===== src/rtl/deserializador_rx_if.sv =====
// deserializador_rx_if: serial input and aligned word output bundle of the comma-aligning deserializer
interface deserializador_rx_if;
  logic enb;
  logic serialIn;
  logic [9:0] dataOut;
  logic validOut;
  logic commaOut;
  logic lock;
  modport master(output enb, serialIn, input dataOut, validOut, commaOut, lock);
  modport slave(input enb, serialIn, output dataOut, validOut, commaOut, lock);
endinterface


===== src/rtl/deserializador_rx.sv =====
// deserializador_rx: serial-to-parallel receiver that aligns on K28.5 commas and delivers 10-bit words while locked
module deserializador_rx #(
  parameter logic [9:0] COMMA_P = 10'b0011111010,
  parameter logic [9:0] COMMA_N = 10'b1100000101,
  parameter int LOCK_COMMAS = 3,
  parameter int UNLOCK_ERRS = 2
) (
  input logic clkRx,
  input logic rst,
  deserializador_rx_if.slave rx
);
  typedef enum logic [1:0] {HUNT, ALIGN, LOCKED} state_t;
  state_t state, state_n;
  logic [8:0] sr;
  logic [3:0] fill, bit_cnt, bit_cnt_n;
  logic [2:0] comma_cnt, comma_cnt_n, err_cnt, err_cnt_n, comma_inc, err_inc;
  logic [9:0] win, data_n;
  logic valid_n, comma_n, lock_n, is_comma, bnd, acquire;
  assign win = {sr, rx.serialIn};
  assign is_comma = fill >= 4'd9 && (win == COMMA_P || win == COMMA_N);
  assign bnd = bit_cnt == 4'd9;
  assign comma_inc = comma_cnt == 3'd7 ? 3'd7 : comma_cnt + 3'd1;
  assign err_inc = err_cnt == 3'd7 ? 3'd7 : err_cnt + 3'd1;
  // the comma that completes the lock run is delivered as the first word
  assign acquire = is_comma && ((state == HUNT && LOCK_COMMAS == 1) ||
                                (state == ALIGN && bnd && int'(comma_inc) >= LOCK_COMMAS));
  always_comb begin
    state_n = state;
    bit_cnt_n = bnd ? 4'd0 : bit_cnt + 4'd1;
    comma_cnt_n = comma_cnt;
    err_cnt_n = err_cnt;
    data_n = rx.dataOut;
    valid_n = 1'b0;
    comma_n = 1'b0;
    lock_n = rx.lock;
    case (state)
      HUNT: if (is_comma) begin
        bit_cnt_n = 4'd0;
        comma_cnt_n = 3'd1;
        state_n = ALIGN;
      end
      ALIGN: if (is_comma) begin
        bit_cnt_n = bnd ? 4'd0 : 4'd0;
        comma_cnt_n = bnd ? comma_inc : 3'd1;
      end
      LOCKED: if (bnd) begin
        data_n = win;
        valid_n = 1'b1;
        comma_n = is_comma;
        err_cnt_n = is_comma ? 3'd0 : err_cnt;
      end else if (is_comma) begin
        err_cnt_n = err_inc;
        state_n = int'(err_inc) >= UNLOCK_ERRS ? HUNT : LOCKED;
        lock_n = int'(err_inc) < UNLOCK_ERRS;
      end
      default: state_n = HUNT;
    endcase
    if (acquire) begin
      state_n = LOCKED;
      lock_n = 1'b1;
      err_cnt_n = 3'd0;
      data_n = win;
      valid_n = 1'b1;
      comma_n = 1'b1;
    end
  end
  always_ff @(posedge clkRx) begin
    if (rst) begin
      state <= HUNT;
      sr <= '0;
      fill <= '0;
      bit_cnt <= '0;
      comma_cnt <= '0;
      err_cnt <= '0;
      rx.dataOut <= '0;
      rx.validOut <= 1'b0;
      rx.commaOut <= 1'b0;
      rx.lock <= 1'b0;
    end else if (rx.enb) begin
      state <= state_n;
      sr <= win[8:0];
      fill <= fill == 4'd10 ? fill : fill + 4'd1;
      bit_cnt <= bit_cnt_n;
      comma_cnt <= comma_cnt_n;
      err_cnt <= err_cnt_n;
      rx.dataOut <= data_n;
      rx.validOut <= valid_n;
      rx.commaOut <= comma_n;
      rx.lock <= lock_n;
    end else begin
      rx.validOut <= 1'b0;
      rx.commaOut <= 1'b0;
    end
  end
endmodule


===== src/flat_wrapper.sv =====
// flat-port wrapper written by rule: the top's interface ports become plain ports
module deserializador_rx_flat 
#(
  parameter logic [9:0] COMMA_P = 10'b0011111010,
  parameter logic [9:0] COMMA_N = 10'b1100000101,
  parameter int LOCK_COMMAS = 3,
  parameter int UNLOCK_ERRS = 2
)
  (clkRx, rst, rx_enb, rx_serialIn, rx_dataOut, rx_validOut, rx_commaOut, rx_lock);
  deserializador_rx_if rx_i ();
  input logic clkRx;
  input logic rst;
  input wire logic [$bits(rx_i.enb)-1:0] rx_enb;
  input wire logic [$bits(rx_i.serialIn)-1:0] rx_serialIn;
  output wire logic [$bits(rx_i.dataOut)-1:0] rx_dataOut;
  output wire logic [$bits(rx_i.validOut)-1:0] rx_validOut;
  output wire logic [$bits(rx_i.commaOut)-1:0] rx_commaOut;
  output wire logic [$bits(rx_i.lock)-1:0] rx_lock;
  assign rx_i.enb = rx_enb;
  assign rx_i.serialIn = rx_serialIn;
  assign rx_dataOut = rx_i.dataOut;
  assign rx_validOut = rx_i.validOut;
  assign rx_commaOut = rx_i.commaOut;
  assign rx_lock = rx_i.lock;
  deserializador_rx #(.COMMA_P(COMMA_P), .COMMA_N(COMMA_N), .LOCK_COMMAS(LOCK_COMMAS), .UNLOCK_ERRS(UNLOCK_ERRS)) u_core (.clkRx(clkRx), .rst(rst), .rx(rx_i));
endmodule

===== config.mk =====
export PLATFORM = asap7
export DESIGN_NAME = deserializador_rx_flat
export DESIGN_NICKNAME = d
export VERILOG_FILES = /design/src/rtl/deserializador_rx_if.sv /design/src/rtl/deserializador_rx.sv /design/src/flat_wrapper.sv
export SDC_FILE = /design/constraint.sdc
export NUM_CORES = 1
export LEC_CHECK = 0
export ABC_AREA = 0
export BUFFER_PORTS_ARGS = -buffer_cell BUFx2_ASAP7_75t_R
export CORE_MARGIN = 1
export CORE_UTILIZATION = 55
export CORNER = WC
export DETAILED_ROUTE_END_ITERATION = 8
export GPL_TIMING_DRIVEN = 0
export PLACE_DENSITY_LB_ADDON = 0.12
export SLEW_MARGIN = 20
export SYNTH_ARGS = -nofsm -noshare
export SYNTH_HDL_FRONTEND = slang
export SYNTH_SLANG_ARGS = --single-unit

===== constraint.sdc =====
# times in ps, capacitances in fF
create_clock -name clkRx -period 530 [get_ports clkRx]
set_input_delay 106 -clock clkRx [delete_from_list [all_inputs] [get_ports clkRx]]
set_output_delay 106 -clock clkRx [all_outputs]
set_load 5 [all_outputs]

===== asap7_excerpts/config.mk =====
# Excerpt of asap7/config.mk
# A value set with ?= is a default, which the design's own settings replace.
export DONT_USE_CELLS          = *x1p*_ASAP7* *xp*_ASAP7*
export DONT_USE_CELLS          += SDF* ICG*
export PLACE_DENSITY ?= 0.60
export MIN_ROUTING_LAYER       ?= M2
export MIN_CLK_ROUTING_LAYER   ?= M4
export MAX_ROUTING_LAYER       ?= M7

===== asap7_excerpts/tech.lef =====
# Excerpt of asap7/lef/asap7_tech_1x_201209.lef
LAYER M1
  TYPE ROUTING ;
  DIRECTION VERTICAL ;
  PITCH 0.036 ;
  WIDTH 0.018 ;
END M1
LAYER M2
  TYPE ROUTING ;
  DIRECTION HORIZONTAL ;
  WIDTH 0.018 ;
  PITCH 0.045 0.036 ;
END M2
LAYER M3
  TYPE ROUTING ;
  DIRECTION VERTICAL ;
  PITCH 0.036 ;
  WIDTH 0.018 ;
END M3
LAYER M4
  TYPE ROUTING ;
  DIRECTION HORIZONTAL ;
  PITCH 0.048 ;
  WIDTH 0.024 ;
END M4
LAYER M5
  TYPE ROUTING ;
  DIRECTION VERTICAL ;
  PITCH 0.048 ;
  WIDTH 0.024 ;
END M5
LAYER M6
  TYPE ROUTING ;
  DIRECTION HORIZONTAL ;
  PITCH 0.064 ;
  WIDTH 0.032 ;
END M6
LAYER M7
  TYPE ROUTING ;
  DIRECTION VERTICAL ;
  PITCH 0.064 ;
  WIDTH 0.032 ;
  TYPE ROUTING ;
  DIRECTION VERTICAL ;
END M7
# Excerpt of asap7/lef/asap7sc7p5t_28_R_1x_220121a.lef
SITE asap7sc7p5t
  CLASS CORE ;
  SIZE 0.054 BY 0.270 ;
END asap7sc7p5t

===== asap7_excerpts/setRC.tcl =====
# Excerpt of asap7/setRC.tcl
# Resistance in kohm and capacitance in fF, per um of wire. Final timing uses extracted values instead.
set_layer_rc -layer M2 -resistance 4.62311E-02 -capacitance 1.84542E-01
set_layer_rc -layer M3 -resistance 3.63251E-02 -capacitance 1.53955E-01
set_layer_rc -layer M4 -resistance 2.03083E-02 -capacitance 1.89434E-01
set_layer_rc -layer M5 -resistance 1.93005E-02 -capacitance 1.71593E-01
set_layer_rc -layer M6 -resistance 1.18619E-02 -capacitance 1.76146E-01
set_layer_rc -layer M7 -resistance 1.25311E-02 -capacitance 1.47030E-01
set_wire_rc -signal -resistance 3.23151E-02 -capacitance 1.73323E-01
set_wire_rc -clock -resistance 5.13971E-02 -capacitance 1.44549E-01

===== asap7_excerpts/cells.lib =====
/* Excerpt of the cell library that the flow read, with its values unchanged. It holds, for a
   selection of cell families, the type with the most total area after synthesis of run 1. It also
   covers part of the worst setup path after layout of run 1. Delay tables are given for some arcs
   of that path, cut to the rows and columns near its slews and loads. The other tables are samples,
   cut to their first index points. All files have the units and conditions of the first. Other
   cells, attributes and tables are omitted. */
/* asap7/lib/NLDM/asap7sc7p5t_AO_RVT_SS_nldm_211120.lib.gz */
library (asap7sc7p5t_AO_RVT_SS_nldm_211120) {
  delay_model : table_lookup;
  capacitive_load_unit (1,ff);
  leakage_power_unit : "1pW";
  time_unit : "1ps";
  voltage_unit : "1V";
  nom_temperature : 100;
  nom_voltage : 0.63;
  operating_conditions (PVT_0P63V_100C) {
    process : 1;
    temperature : 100;
    voltage : 0.63;
  }
  lu_table_template (delay_template_7x7_x1) {
    variable_1 : input_net_transition;
    variable_2 : total_output_net_capacitance;
  }
  cell (AO21x1_ASAP7_75t_R) {
    area : 0.08748;
    leakage_power () {
      value : 1595.57;
    }
    pin (Y) {
      direction : output;
      function : "(A1 * A2) + (B)";
    }
    pin (A1) {
      direction : input;
      capacitance : 0.514506;
      rise_capacitance : 0.514506;
      fall_capacitance : 0.50706;
    }
    pin (A2) {
      direction : input;
      capacitance : 0.528252;
      rise_capacitance : 0.528014;
      fall_capacitance : 0.528252;
    }
    pin (B) {
      direction : input;
      capacitance : 0.529141;
      rise_capacitance : 0.525341;
      fall_capacitance : 0.529141;
    }
  }
  cell (AOI21x1_ASAP7_75t_R) {
    area : 0.11664;
    pin (Y) {
      direction : output;
      function : "(!A1 * !B) + (!A2 * !B)";
      timing () {
        related_pin : "A2";
        timing_sense : negative_unate;
        timing_type : combinational;
        cell_rise (delay_template_7x7_x1) {
          index_1 ("40, 80");
          index_2 ("0.36, 0.72");
          values ( \
            "19.9613, 22.8421", \
            "24.6821, 28.2825" \
          );
        }
      }
    }
    pin (A1) {
      direction : input;
      capacitance : 1.02945;
      rise_capacitance : 1.02081;
      fall_capacitance : 1.02945;
    }
    pin (A2) {
      direction : input;
      capacitance : 0.885352;
      rise_capacitance : 0.885352;
      fall_capacitance : 0.883103;
    }
    pin (B) {
      direction : input;
      capacitance : 1.06635;
      rise_capacitance : 1.06635;
      fall_capacitance : 1.06424;
    }
  }
}
/* asap7/lib/NLDM/asap7sc7p5t_INVBUF_RVT_SS_nldm_220122.lib.gz */
library (asap7sc7p5t_INVBUF_RVT_SS_nldm_211120) {
  lu_table_template (delay_template_7x7_x1) {
    variable_1 : input_net_transition;
    variable_2 : total_output_net_capacitance;
  }
  cell (BUFx3_ASAP7_75t_R) {
    area : 0.08748;
    pin (Y) {
      direction : output;
      function : "A";
      timing () {
        related_pin : "A";
        timing_sense : positive_unate;
        timing_type : combinational;
        cell_fall (delay_template_7x7_x1) {
          index_1 ("20, 40");
          index_2 ("5.76, 11.52");
          values ( \
            "39.1304, 49.1311", \
            "46.0787, 56.0753" \
          );
        }
      }
    }
    pin (A) {
      direction : input;
      capacitance : 0.587707;
      rise_capacitance : 0.587656;
      fall_capacitance : 0.587707;
    }
  }
  cell (INVx1_ASAP7_75t_R) {
    area : 0.04374;
    leakage_power () {
      value : 707.158;
    }
    pin (Y) {
      direction : output;
      function : "!A";
    }
    pin (A) {
      direction : input;
      capacitance : 0.578766;
      rise_capacitance : 0.578766;
      fall_capacitance : 0.578112;
    }
  }
}
/* asap7/lib/NLDM/asap7sc7p5t_OA_RVT_SS_nldm_211120.lib.gz */
library (asap7sc7p5t_OA_RVT_SS_nldm_211120) {
  cell (OA211x2_ASAP7_75t_R) {
    area : 0.11664;
    leakage_power () {
      value : 2244.72;
    }
    pin (Y) {
      direction : output;
      function : "(A1 * B * C) + (A2 * B * C)";
    }
    pin (A1) {
      direction : input;
      capacitance : 0.452518;
      rise_capacitance : 0.450054;
      fall_capacitance : 0.452518;
    }
    pin (A2) {
      direction : input;
      capacitance : 0.481403;
      rise_capacitance : 0.481403;
      fall_capacitance : 0.480953;
    }
    pin (B) {
      direction : input;
      capacitance : 0.364942;
      rise_capacitance : 0.364942;
      fall_capacitance : 0.359935;
    }
    pin (C) {
      direction : input;
      capacitance : 0.375156;
      rise_capacitance : 0.375156;
      fall_capacitance : 0.368269;
    }
  }
}
/* asap7/lib/NLDM/asap7sc7p5t_SEQ_RVT_SS_nldm_220123.lib */
library (asap7sc7p5t_SEQ_RVT_SS_nldm_220123) {
  lu_table_template (delay_template_7x7) {
    variable_1 : input_net_transition;
    variable_2 : total_output_net_capacitance;
  }
  power_lut_template (passive_power_template_7x1) {
    variable_1 : input_transition_time;
  }
  cell (DFFHQNx1_ASAP7_75t_R) {
    area : 0.2916;
    leakage_power () {
      value : 3148.24;
    }
    pin (QN) {
      direction : output;
      function : "IQN";
      timing () {
        related_pin : "CLK";
        timing_sense : non_unate;
        timing_type : rising_edge;
        cell_fall (delay_template_7x7) {
          index_1 ("40, 80, 160");
          index_2 ("2.88, 5.76");
          values ( \
            "102.591, 121.647", \
            "113.216, 132.27", \
            "128.135, 147.19" \
          );
        }
      }
    }
    pin (CLK) {
      direction : input;
      capacitance : 0.446638;
      rise_capacitance : 0.446567;
      fall_capacitance : 0.446638;
      internal_power () {
        when : "(!D * !QN)";
        fall_power (passive_power_template_7x1) {
          index_1 ("5, 10, 20");
          values ( \
            "0.451302, 0.449199, 0.445102" \
          );
        }
      }
    }
    pin (D) {
      direction : input;
      capacitance : 0.524726;
      rise_capacitance : 0.524726;
      fall_capacitance : 0.518657;
    }
    ff (IQN,IQNN) {
      clocked_on : "CLK";
      next_state : "!D";
    }
  }
}
/* asap7/lib/NLDM/asap7sc7p5t_SIMPLE_RVT_SS_nldm_211120.lib.gz */
library (asap7sc7p5t_SIMPLE_RVT_SS_nldm_211120) {
  lu_table_template (delay_template_7x7_x1) {
    variable_1 : input_net_transition;
    variable_2 : total_output_net_capacitance;
  }
  cell (AND3x1_ASAP7_75t_R) {
    area : 0.08748;
    pin (Y) {
      direction : output;
      function : "(A * B * C)";
      timing () {
        related_pin : "A";
        timing_sense : positive_unate;
        timing_type : combinational;
        cell_rise (delay_template_7x7_x1) {
          index_1 ("80, 160");
          index_2 ("1.44, 2.88");
          values ( \
            "57.2655, 67.7861", \
            "70.3738, 81.1003" \
          );
        }
      }
    }
    pin (A) {
      direction : input;
      capacitance : 0.548668;
      rise_capacitance : 0.547046;
      fall_capacitance : 0.548668;
    }
    pin (B) {
      direction : input;
      capacitance : 0.511133;
      rise_capacitance : 0.511133;
      fall_capacitance : 0.501984;
    }
    pin (C) {
      direction : input;
      capacitance : 0.510343;
      rise_capacitance : 0.510343;
      fall_capacitance : 0.499426;
    }
  }
  cell (NAND2x1_ASAP7_75t_R) {
    area : 0.08748;
    leakage_power () {
      value : 1019.9;
    }
    pin (Y) {
      direction : output;
      function : "(!A) + (!B)";
    }
    pin (A) {
      direction : input;
      capacitance : 0.924899;
      rise_capacitance : 0.924899;
      fall_capacitance : 0.89242;
    }
    pin (B) {
      direction : input;
      capacitance : 0.924444;
      rise_capacitance : 0.924352;
      fall_capacitance : 0.924444;
    }
  }
}

# After elaboration in Yosys (flattened, before gate mapping)
# Index checks and enable logic that the tools add are counted.
word_totals:
  regBits: 38
  input_bits: 4
  output_inout_bits: 13
  word_cells: 86
classes:
  addsub: 4
  n_lt_le_gt_ge: 4
  n_eq_ne: 15
  muxes: 33
  bitwise_logic: 2
  reduce_logical: 18
op_table:
  columns: ["op", "n"]
  rows:
  - ["$mux W10", 3]
  - ["$mux W3", 10]
  - ["$mux W4", 3]
  - ["$eq A10 B10 Y1 const B", 1]
  - ["$eq A10 B8 Y1 const B", 1]
  - ["$mux W1", 10]
  - ["$mux W2", 5]
  - ["$add A4 B1 Y4 const B", 2]
  - ["$eq A4 B4 Y1 const B", 2]
  - ["$reduce_and A4 Y1", 2]
  - ["$reduce_bool A2 Y1", 4]
  - ["$add A3 B1 Y3 const B", 2]
  - ["$eq A3 B3 Y1 const B", 2]
  - ["$ge A3 B2 Y1 const B", 2]
  - ["$ne A2 B1 Y1 const B", 3]
  - ["$ne A3 B1 Y1 const B", 2]
  - ["$pmux W2 S3", 1]
  - ["$pmux W3 S2", 1]
  - ["$reduce_and A3 Y1", 2]
  - ["$reduce_and A5 Y1", 1]
  - ["$ge A4 B4 Y1 const B", 1]
  - ["$logic_and A1 B1 Y1", 4]
  - ["$reduce_or A2 Y1", 2]
  - ["$lt A3 B2 Y1 const B", 1]
  - ["8 further kinds", 9]

# Logic depth before layout (Yosys ltp)
# Gate-level depths: netlist of run 1.
depth:
  ltp_word: 8
  ltp_mapped: 7
  ltp_nobuf: 6

# Worst setup path before layout of run 1
# No wires, ideal clock.
synth_timing:
  path_type: "reg-to-reg"
  from: "reg u_core.sr[3]"
  to: "reg u_core.comma_cnt[1]"
  setup_time_ps: 26.8
  t_arrival_ps: 404.1
  required_ps: 503.2
  slack_ps: 99.1
  stages_incl_launch_ff: 8
  path_buffers: 1
  synth_period_minus_slack_ps: 430.9
  cell_sequence: "DFFHQNx1 > NOR2x1 > AND5x1 > AO32x2 > AND4x2 > AO21x1 > OA211x2 > BUFx6f"
synth_via:
  elab_chain_cells: 5
  word_cells_on_any_way: 7
  classes_between: "eq/ne: 4; reduce/logical: 3"
synth_rtl:
  columns: ["element", "line_no", "text"]
  rows:
  - ["start, declared", "deserializador_rx.sv:14", "logic [8:0] sr;"]
  - ["start signal, assigned", "deserializador_rx.sv:81", "sr <= win[8:0];"]
  - ["$eq A10 B8 Y1 / $eq A10 B10 Y1 (equally long branches)", "deserializador_rx.sv:20", "assign is_comma = fill >= 4'd9 && (win == COMMA_P || win == COMMA_N);"]
  - ["$logic_or A1 B1 Y1 *", "deserializador_rx.sv:20", null]
  - ["$logic_and A1 B1 Y1 *", "deserializador_rx.sv:20", null]
  - ["$ne A2 B1 Y1 (no source line)", null, null]
  - ["$reduce_and A4 Y1 (no source line) *", null, null]
  - ["end signal, assigned", "deserializador_rx.sv:84", "comma_cnt <= comma_cnt_n;"]
  - ["end, declared", "deserializador_rx.sv:16", "logic [2:0] comma_cnt, comma_cnt_n, err_cnt, err_cnt_n, comma_inc, err_inc;"]
# Mark *: on every way between the ends. The rest lies on a longest branch, timed or not.
# A chain may end at the register's enable or synchronous reset.

# Worst setup path in the final report of run 1
layout_timing:
  from: "reg u_core.bit_cnt[0]"
  to: "reg u_core.rx.dataOut[0] (netlist name)"
layout_via:
  elab_chain_cells: 6
  word_cells_on_any_way: 8
  classes_between: "eq/ne: 1; mux: 1; reduce/logical: 6"
layout_rtl:
  columns: ["element", "line_no", "text"]
  rows:
  - ["start, declared", "deserializador_rx.sv:15", "logic [3:0] fill, bit_cnt, bit_cnt_n;"]
  - ["start signal, assigned", "deserializador_rx.sv:83", "bit_cnt <= bit_cnt_n;"]
  - ["$eq A4 B4 Y1 *", "deserializador_rx.sv:21", "assign bnd = bit_cnt == 4'd9;"]
  - ["$logic_and A1 B1 Y1 (2 in a row)", "deserializador_rx.sv:26", "(state == ALIGN && bnd && int'(comma_inc) >= LOCK_COMMAS));"]
  - ["$logic_and A1 B1 Y1", "deserializador_rx.sv:25", "assign acquire = is_comma && ((state == HUNT && LOCK_COMMAS == 1) ||"]
  - ["$reduce_bool A2 Y1 (no source line)", null, null]
  - ["$reduce_and A3 Y1 (no source line)", null, null]
# Marked as above.

# Use of the excerpt's cells after synthesis of run 1
synth_cell_usage:
  columns: ["cell", "n", "area_um2"]
  rows:
  - ["DFFHQNx1", 38, 11.081]
  - ["OA211x2", 16, 1.866]
  - ["AO21x1", 18, 1.575]
  - ["INVx1", 34, 1.487]
  - ["AOI21x1", 12, 1.400]
  - ["NAND2x1", 16, 1.400]
  - ["AND3x1", 12, 1.050]
  - ["BUFx3", 3, 0.262]
  - ["types not in the excerpt (20)", 72, 7.334]
  - ["total", 221, 27.454]

# Slew, load and delay along the final worst setup path of run 1
# With extracted wires. A load is pins plus wire; the timer also models wire resistance, so a delay can differ from the table's value at that load.
layout_launch:
  path_type: "reg-to-reg"
  launch_clk_at_ps: 78.6
layout_path_arcs:
  columns: ["cell", "arc", "edge_in_out", "input_wire_delay_ps", "input_transition_ps", "fanout", "load_cap_fF", "cell_delay_ps", "t_out_ps"]
  rows:
  - ["DFFHQNx1", "CLK->QN", "rise->fall", 0.0, 52.5, 5, 3.35, 108.9, 187.6]
  - ["INVx1", "A->Y", "fall->rise", 0.3, 60.2, 2, 1.27, 29.5, 217.3]
  - ["AND4x1", "A->Y", "rise->rise", 0.1, 34.8, 7, 5.42, 81.2, 298.6]
  - ["AND3x1", "A->Y", "rise->rise", 0.6, 90.3, 4, 2.67, 67.8, 367.0]
  - ["AND3x1", "C->Y", "rise->rise", 0.2, 48.8, 3, 2.33, 54.8, 422.0]
  - ["OAI21x1", "A2->Y", "rise->fall", 0.1, 44.0, 2, 1.21, 22.1, 444.2]
  - ["BUFx3", "A->Y", "fall->fall", 0.1, 23.6, 10, 10.56, 46.9, 491.2]
  - ["AOI21x1", "A2->Y", "fall->rise", 3.6, 47.3, 1, 0.58, 22.6, 517.4]
layout_capture:
  t_arrival_ps: 517.4
  required_ps: 586.8
  slack_ps: 69.4

==> metrics.yaml, run 1 <==
relSlewSlack_pct: 58.6
clk_latency_ps: 79
rsz0062_at_grt: "no"
cts.htree.levels: 2
ios: 17
vias: 1862
drt-total-wl_um: 438
syn_inst: 221
p_sw_uw: 28.3
seq_area_frac_synth_pct: 40.4
fill_cells: 268
first_iter_violations: 48
start_util_pct: 57.9
cts_tree: "done"
clkPwrFrac_pct: 28.6
required_ps: 587
peakVddDrop_mv: 0.811
power_leakage_uw: 0.399
hold_class: "in2reg"
final.setup_skew_ps: 7.00
holdPathEnd: "u_core.rx.dataOut[2]"
dieArea_um2: 82.2
tightest_slew_ps: 132
power.density_nw_per_um2: 3720
fmax_ghz: 2.17
drt_pass1_iterations: 3
drv_cap: 0
port_buffers: 14
cts-root-buf: "BUFx2"
clkTransAtPathRegs_ps: 53
syn_area_per_cell_um2: 0.124
dpl_cell_area_um2: 29.9
yosysTopAreaCell: "DFFHQNx1"
num_antenna_cells: 0
cts_hold_buf: 0
dpl.hpwl_um: 324
grt_pass1_vias: 1679
synth-main-ff-cell: "DFFHQNx1"
fin_tns_setup_ps: 0
reg2reg_to: "u_core.rx.dataOut[0]"
clock_path_buffers: 2
yosysUniqueCellTypes: 28
drc_errors: 0
status: "complete, no violations"
p_comb_share_pct: 9.4
min_from: "rst"
area_growth_pct: 11.2
ys_top_cells_by_area: "DFFHQNx1, OA211x2, AO21x1, INVx1, AOI21x1"
stdcell_area_um2: 30.5
cts.sinks: 38
total_power_uw: 113
die_h_um: 9.07
async_flop_share_pct: 0
setup_viol: 0
power_frac_seq_pct: 62.0
via_per_inst: 6.35
p_int_uw: 84.7
final.min_clock_period_ps: 461
synth_most_common_cell: "DFFHQNx1"
grt_max_degree: 12
ys_ff_latch: 38
fin_nets: 246
track_usage_pct: 7.36
worstHoldPathCells: 3
crit_fanout: 10
r2r_setup_slack_ps: 69
cts_buffers: 5
reg2regPathDepth: 7
die_w_um: 9.07
rows: 25
crit_type: "reg2reg"
ys_warn_count: 1
worst-endpoint-arrival_ps: 517
core_area_um2: 47.4
grt-ovfl-total: 0
place_congestion: 0.506
finalCritPeriodShare_pct: 86.9
antenna_left: 0
drive_gt1_share_pct: 34.6
cp-end-kind: "flip-flop"
r2r-start: "u_core.bit_cnt[0]"
cts_setup_buffers: 0
synth_area_um2: 27.5
synth_top_area_share_pct: 40.4
synth_nets: 225
cp-start-kind: "flip-flop"
grt_pass1_wl_um: 754
sw_frac_of_total_pct: 25.0
cts_resized: 0
hold_viol: 0
synth_common_cells: "DFFHQNx1, INVx1, BUFx2, AO21x1"
report.final.slew_viol_count: 0
wl_per_cell_um: 1.49
## how the worst max path moves through the flow
stage	startpoint	end	cells past startpoint
after floorplan	u_core.sr[3]	u_core.comma_cnt[1]	7
after CTS	u_core.sr[3]	u_core.comma_cnt[1]	7
after global placement	rx_serialIn	u_core.comma_cnt[1]	8
after global routing	u_core.bit_cnt[0]	u_core.rx.dataOut[8]	7
final	u_core.bit_cnt[0]	u_core.rx.dataOut[0]	7
after detailed placement	rx_serialIn	u_core.comma_cnt[1]	8
## state kept, by name (all words and copies together) (netlist names)
signal and flops:
u_core.bit_cnt 4, u_core.fill 4, u_core.rx.dataOut 10, u_core.rx.lock 1, u_core.comma_cnt 3, u_core.err_cnt 3, u_core.sr 9, u_core.rx.validOut 1
u_core.rx.commaOut 1, u_core.state 2
## metrics by stage
stage,hold WS [ps],setup WS (ps),std cells,util [%]
floorplan,75.6,99.1,221,-
global placement,77.1,63.0,285,63.2
detailed placement,78.1,61.2,285,63.2
CTS,63.2,66.0,293,64.4
global route,61.1,49.4,293,64.4
finish,67.6,69.4,293,64.4
## metal layers
layer	GRT usage, %	wire, um
M7	0	0
M6	0	0
M5	2.16	11
M4	2.79	36
M3	14.4	206
M2	16.4	184
## layout by cell type (no fill, tap or decap), types with 2 or more instances in the layout
| cell | instances |
|---|---|
| OR3x1 | 3 |
| AND4x2 | 3 |
| AND2x2 | 4 |
| BUFx2 | 40 |
| BUFx6f | 2 |
| NAND2x1 | 16 |
| NOR2x1 | 10 |
| INVx1 | 34 |
| AND4x1 | 4 |
| BUFx3 | 3 |
| AOI21x1 | 12 |
| OR2x2 | 2 |
| AO21x1 | 18 |
| OAI21x1 | 4 |
| DFFHQNx1 | 38 |
| OA21x2 | 7 |
| XNOR2x2 | 3 |
| AND5x1 | 3 |
| OA211x2 | 16 |
| AND3x1 | 12 |
## power groups by stage
stage | Clock, uW | Sequential (uW) | Combinational, uW
floorplan | 0 | 73.0 | 9.51
global placement | 0 | 73.2 | 10.5
detailed placement | 0 | 73.2 | 10.6
CTS | 33.0 | 70.4 | 10.6
global route | 34.9 | 70.6 | 11.1
finish | 32.4 | 70.4 | 10.7
## cells by family (layout without fill, tap and decap cells)
logic type / after synthesis / count (layout) / share of synthesized area (%)
buffers and inverters: 58 / 80 / 12.5
flip-flops: 38 / 38 / 40.4
AND/OR/NAND/NOR: 60 / 60 / 20.3
XOR/XNOR: 3 / 3 / 1.75
AO/OA/AOI/OAI: 62 / 62 / 25.1
## area by class of cell
type	instances	area (um^2)	share of cell area (%)
plain buffers	24	1.94	6.35
clock buffers	7	0.510	1.67
clock inverters	1	0.0729	0.239
inverters	34	1.49	4.87
multi-input cells	125	12.9	42.4
flip-flops and latches	38	11.1	36.3
well taps	50	1.46	4.78
repair buffers	14	1.02	3.34
## worst max-delay path: stages, from the launching register on
cell	delay (ps)
DFFHQNx1	109
INVx1	29
AND4x1	81
AND3x1	68
AND3x1	55
OAI21x1	22
BUFx3	47
AOI21x1	23
Note: power is estimated with default switching activity, not from simulation.
==> run 2: changes to the inputs <==
- CELL_PAD_IN_SITES_DETAIL_PLACEMENT: unset -> 0
- CELL_PAD_IN_SITES_GLOBAL_PLACEMENT: unset -> 2
- CORE_UTILIZATION: 55 -> 40
- CTS_BUF_LIST: unset -> BUFx4_ASAP7_75t_R
- CTS_CLUSTER_SIZE: unset -> 12
==> run 2 against run 1 <==
  * Die area rose by 29%
  * Cell count grew 3.4%
  * First-iteration DRC count down 50%
  * Critical path type unchanged
  * Global-route usage shrank 1.7 points
==> metrics.yaml, run 2 (synthesized netlist as in run 1, its figures left out) <==
vias: 1841  # -1.1%
ios: 17  # unchanged
critPathLaunch: "u_core.sr[3]"
dpl_cell_area_um2: 30.2  # +0.97%
place_congestion: 0.508  # +0.45%
rows: 30  # +20%
place_ws_ps: 62.3  # +1.01 ps
reg2regPathDepth: 7  # unchanged
start_util_pct: 41.3  # -17 points
fin_nets: 246  # unchanged
fmax_ghz: 2.18  # +0.30%
m2_length_um: 206  # +12%
top_layer: "M5"
r2r-start: "u_core.sr[3]"
cp-start-kind: "flip-flop"
cts_setup_buffers: 0  # unchanged
final_common_cell: "DFFHQNx1"
dr_wl_m3_um: 222  # +7.8%
drv_cap: 0  # unchanged
fill_cells: 356  # +33%
crit_fanout: 7  # -3
fin_ws_ps: 70.8  # +1.39 ps
antenna_left: 0  # unchanged
peakVddDrop_mv: 1.06  # +31%
wl_per_cell_um: 1.53  # +2.4%
num_antenna_cells: 0  # unchanged
fin_tns_setup_ps: 0  # unchanged
drt_pass1_iterations: 2  # -1
final-seq-area_um2: 11.1  # unchanged
grt-ovfl-total: 0  # unchanged
regMostFlops: "u_core.rx.dataOut"
worst-endpoint-arrival_ps: 538  # +20 ps
largest_reg_flops: 10  # unchanged
grt_pass1_wl_um: 788  # +4.5%
dieArea_um2: 106  # +29%
area_growth_pct: 12.7
cp-end-kind: "flip-flop"
cts_resized: 0  # unchanged
cts_tree: "done"
grt_pass1_vias: 1743  # +3.8%
dpl.hpwl_um: 338  # +4.4%
drt-total-wl_um: 464  # +5.9%
reg.largest.list: "u_core.rx.dataOut: 10 flops, u_core.sr: 9 flops"
hold_viol: 0  # unchanged
final.setup_skew_ps: 5.03  # -1.97 ps
relSlewSlack_pct: 58.1  # -0.48 points
die_w_um: 10.3  # +13%
drc_errors: 0  # unchanged
cts.htree.levels: 2  # unchanged
grt_max_degree: 12  # unchanged
power.density_nw_per_um2: 3880  # +4.4%
tightest_slew_ps: 134  # +1.53 ps
r2r_setup_slack_ps: 71  # about the same
reg2reg_to: "u_core.bit_cnt[3]"
final.min_clock_period_ps: 459  # -1.39 ps
clock_path_buffers: 2  # unchanged
track_usage_pct: 5.70  # -1.7 points
cts_hold_buf: 0  # unchanged
first_iter_violations: 24  # -50%
final_cell_mix: "DFFHQNx1, INVx1, BUFx2"
crit_path_end: "u_core.bit_cnt[3]"
status: "complete, no violations"
stdcell_area_um2: 31.0  # +1.4%
via_per_inst: 6.08  # -4.4%
report.final.slew_viol_count: 0  # unchanged
rsz0062_at_grt: "no"
power_leakage_uw: 0.403  # +0.92%
port_buffers: 14  # unchanged
hold_class: "in2reg"
drive_gt1_share_pct: 34.6  # unchanged
crit_type: "reg2reg"
clk_latency_ps: 80  # about the same
cts_buffers: 5  # unchanged
cts.sinks: 38  # unchanged
multi_input_area_um2: 12.9  # unchanged
die_h_um: 10.3  # +13%
clkTransAtPathRegs_ps: 36  # -16 ps
required_ps: 609  # +22 ps
setup_viol: 0  # unchanged
core_area_um2: 66.5  # +40%
m4_length_um: 20  # -44%
cts-root-buf: "BUFx4"
finalCritPeriodShare_pct: 86.6  # -0.26 points
run 2: changes by cell type in the layout (fill, tap and decap cells not counted), sizes merged:
| cell | change |
|---|---|
| BUF | -1 |
| INV | +1 |
run 2: worst min path at each step:
| stage | slack [ps] | cells past startpoint | endpoint | start |
|---|---|---|---|---|
| floorplan | 76 | 1 | u_core.rx.dataOut[1] | u_core.rx.dataOut[1] |
| global placement | 77 | 1 | u_core.rx.dataOut[1] | u_core.rx.dataOut[1] |
| detailed placement | 78 | 1 | u_core.rx.dataOut[1] | u_core.rx.dataOut[1] |
| CTS | 71 | 3 | u_core.rx.dataOut[3] | rst |
| global route | 71 | 3 | u_core.rx.dataOut[3] | rst |
| finish | 70 | 3 | u_core.rx.dataOut[3] | rst |
run 2: cell type report:
type	count	area share, %
inverter	34	4.80
tap	60	5.65
timing repair buffer	14	3.30
buffer	24	6.26
clock buffer	6	1.98
clock inverter	2	0.377
sequential	38	35.8
multi-input combinational	125	41.8
run 2: metrics by stage:
stage	hold slack (ps)	total power (uW)	std cells	utilization (%)
3_3_place_gp	77.3	83.9	295	45.5
3_5_place_dp	78.0	84.0	295	45.5
4_1_cts	70.6	121	303	46.6
5_1_grt	71.2	124	303	46.6
2_1_floorplan	75.6	82.5	221	-
6_report	70.3	120	303	46.6
run 2: report_power, final:
| part | switching (uW) | internal, uW |
|---|---|---|
| clock network | 22.1 | 16.7 |
| registers | 2.09 | 68.5 |
| logic | 4.89 | 5.45 |
run 2: per-layer routing:
layer / vias to the layer above / global-route usage, %
M1: 775 / -
M2: 1000 / 12.1
M3: 52 / 11.7
M4: 14 / 2.02
M5: 0 / 1.79
M6: 0 / 0
M7: - / 0
run 2: critical path, cell delays in order (launching register included):
cell      delay, ps
DFFHQNx1        113
NOR2x1           25
AND5x1           63
AO32x2           62
AND4x2           76
NOR2x2           28
OA211x2          62
BUFx6f           27
==> run 3: changes to the inputs <==
- PLACE_DENSITY_LB_ADDON: 0.12 -> 0.3
==> run 3 against run 2 <==
  * Combinational power barely moved
  * Die area did not move
  * Setup slack improved by 3.8 ps
  * Utilization barely moved
  * Sequential share of layout area barely moved
  * Register-to-register slack improved by 4 ps
  * Via count fell by 1.2%
  * Design area barely moved
  * Wire length rose by 0.43%
  * Largest power group unchanged
==> metrics.yaml, run 3 (synthesized netlist as in run 1, its figures left out) <==
reg2reg_to: "u_core.rx.dataOut[9]"
power.density_nw_per_um2: 3840  # -1.0%
report.final.slew_viol_count: 0  # unchanged
rows: 30  # unchanged
drc_errors: 0  # unchanged
cts-root-buf: "BUFx4"
critPathMaxStageDelay_ps: 104  # -9 ps
clkTransAtPathRegs_ps: 35  # about the same
final.setup_skew_ps: 4.56  # -0.471 ps
r2r_setup_slack_ps: 75  # +4 ps
grt_busiest_layer: "M2"
fin_util_pct: 46.5  # about the same
grt_max_degree: 13  # +1
setup_viol: 0  # unchanged
clock_path_buffers: 2  # unchanged
regMostFlops: "u_core.rx.dataOut"
cp-end-kind: "flip-flop"
area_growth_pct: 12.7  # about the same
antenna_left: 0  # unchanged
reg2regPathDepth: 7  # unchanged
crit_fanout: 10  # +3
first_iter_violations: 41  # +71%
port_buffers: 14  # unchanged
r2r-start: "u_core.bit_cnt[0]"
crit_path_frequent_cell: "AND3x1"
fmax_ghz: 2.20  # +0.83%
grt_pass1_vias: 1710  # -1.9%
use_m2_pct: 13.3  # +1.2 points
final_cell_mix: "DFFHQNx1, INVx1, BUFx2"
cts_setup_buffers: 0  # unchanged
fin_tns_setup_ps: 0  # unchanged
cts_tree: "done"
cp_num_buf_inv: 2  # +1
p_int_uw: 88.8  # -2.1%
drv_cap: 0  # unchanged
largest_reg_flops: 10  # unchanged
num_antenna_cells: 0  # unchanged
hold_class: "in2reg"
crit_path_end: "u_core.rx.dataOut[9]"
track_usage_pct: 5.62  # -0.082 points
fin_ws_ps: 74.5  # +3.79 ps
wl_per_cell_um: 1.54  # +0.43%
status: "complete, no violations"
cts_hold_buf: 0  # unchanged
power_frac_seq_pct: 59.4  # +0.6 points
crit_type: "reg2reg"
clkPwrFrac_pct: 31.6  # -0.7 points
placedCellCount: 295  # unchanged
core_area_um2: 66.5  # unchanged
critPathLaunch: "u_core.bit_cnt[0]"
grt-ovfl-total: 0  # unchanged
slowest_stage: "DFFHQNx1"
ios: 17  # unchanged
dpl_cell_area_um2: 30.2  # unchanged
die_h_um: 10.3  # unchanged
drive_gt1_share_pct: 34.6  # unchanged
die_w_um: 10.3  # unchanged
stdcell_area_um2: 30.9  # about the same
min_from: "rst"
sw_frac_of_total_pct: 24.9  # +0.75 points
rsz0062_at_grt: "no"
cts_buffers: 5  # unchanged
tightest_slew_ps: 129  # -4.70 ps
start_util_pct: 41.3  # unchanged
grt_use_m3_pct: 10.6  # -1.2 points
cts_resized: 0  # unchanged
cts.sinks: 38  # unchanged
vias: 1819  # -1.2%
via_per_inst: 6.00  # -1.2%
p_sw_uw: 29.6  # +2.0%
place_ws_ps: 60.7  # -1.58 ps
p_comb_share_pct: 9.0  # about the same
relSlewSlack_pct: 59.6  # +1.5 points
required_ps: 589  # -19 ps
drt_pass1_iterations: 4  # +2
drt-total-wl_um: 466  # +0.43%
grt_pass1_wl_um: 770  # -2.3%
fin_cells: 303  # unchanged
fill_cells: 371  # +4.2%
place_congestion: 0.503  # -0.96%
final.min_clock_period_ps: 455  # -3.79 ps
power_leakage_uw: 0.402  # about the same
clk_latency_ps: 80  # about the same
finalCritPeriodShare_pct: 85.9  # -0.71 points
dpl.hpwl_um: 332  # -1.8%
cp_cell_sequence: "INVx1 -> AND4x1 -> AND3x1 -> AND3x1 -> OAI21x1 -> BUFx3 -> AOI21x1"
peakVddDrop_mv: 1.11  # +4.6%
cp-start-kind: "flip-flop"
worst-endpoint-arrival_ps: 515  # -23 ps
cts.htree.levels: 2  # unchanged
hold_viol: 0  # unchanged
dieArea_um2: 106  # unchanged
reg.largest.list: "u_core.rx.dataOut: 10 flops, u_core.sr: 9 flops"
final_common_cell: "DFFHQNx1"
path_delay_family: "simple AND/OR/NAND/NOR gates"
worstSetupPathDepth: 7  # unchanged
fin_nets: 246  # unchanged
use_m4_pct: 1.87  # -0.15 points
-- run 3: worst min path at each step --
stage | slack (ps) | cells past startpoint | endpoint
after global routing | 69 | 3 | u_core.rx.dataOut[3]
after CTS | 70 | 3 | u_core.rx.dataOut[3]
final | 70 | 3 | u_core.rx.dataOut[3]
after detailed placement | 78 | 1 | u_core.rx.dataOut[2]
after floorplan | 76 | 1 | u_core.rx.dataOut[1]
after global placement | 77 | 1 | u_core.rx.dataOut[2]
-- run 3: worst register-to-register path, stage by stage, from the launching register on --
cell	delay [ps]
DFFHQNx1	104
INVx1	30
AND4x1	82
AND3x1	68
AND3x1	54
OAI21x1	23
BUFx3	48
AOI21x1	25
-- run 3: power groups by stage --
stage               sequential (uW)  combinational (uW)  clock, uW
floorplan                      73.0                9.51          0
global placement               73.3                10.7          0
detailed placement             73.3                10.7          0
CTS                            70.6                10.7       38.8
global route                   70.7                11.2       40.6
finish                         70.6                10.6       37.6
-- run 3: through the flow --
stage	hold slack [ps]	total power (uW)
global route	69.1	122
global placement	77.2	83.9
detailed placement	78.0	83.9
CTS	70.3	120
floorplan	75.6	82.5
finish	70.5	119
-- run 3: final cells by class --
cell class / count / area [um^2] / area share, %
sequential: 38 / 11.1 / 35.8
inverter: 34 / 1.49 / 4.81
tap: 60 / 1.75 / 5.66
clock inverter: 3 / 0.204 / 0.660
clock buffer: 5 / 0.510 / 1.65
timing repair buffer: 14 / 1.02 / 3.30
multi-input combinational: 125 / 12.9 / 41.8
buffer: 24 / 1.94 / 6.27
-- run 3: per-layer routing --
metal	wire, um	part of all wire (%)	vias to the layer above
M1	-	-	775
M2	212	45	951
M3	218	47	76
M4	25	5.4	17
M5	10	2.1	0
M6	0	0	0
M7	0	0	-
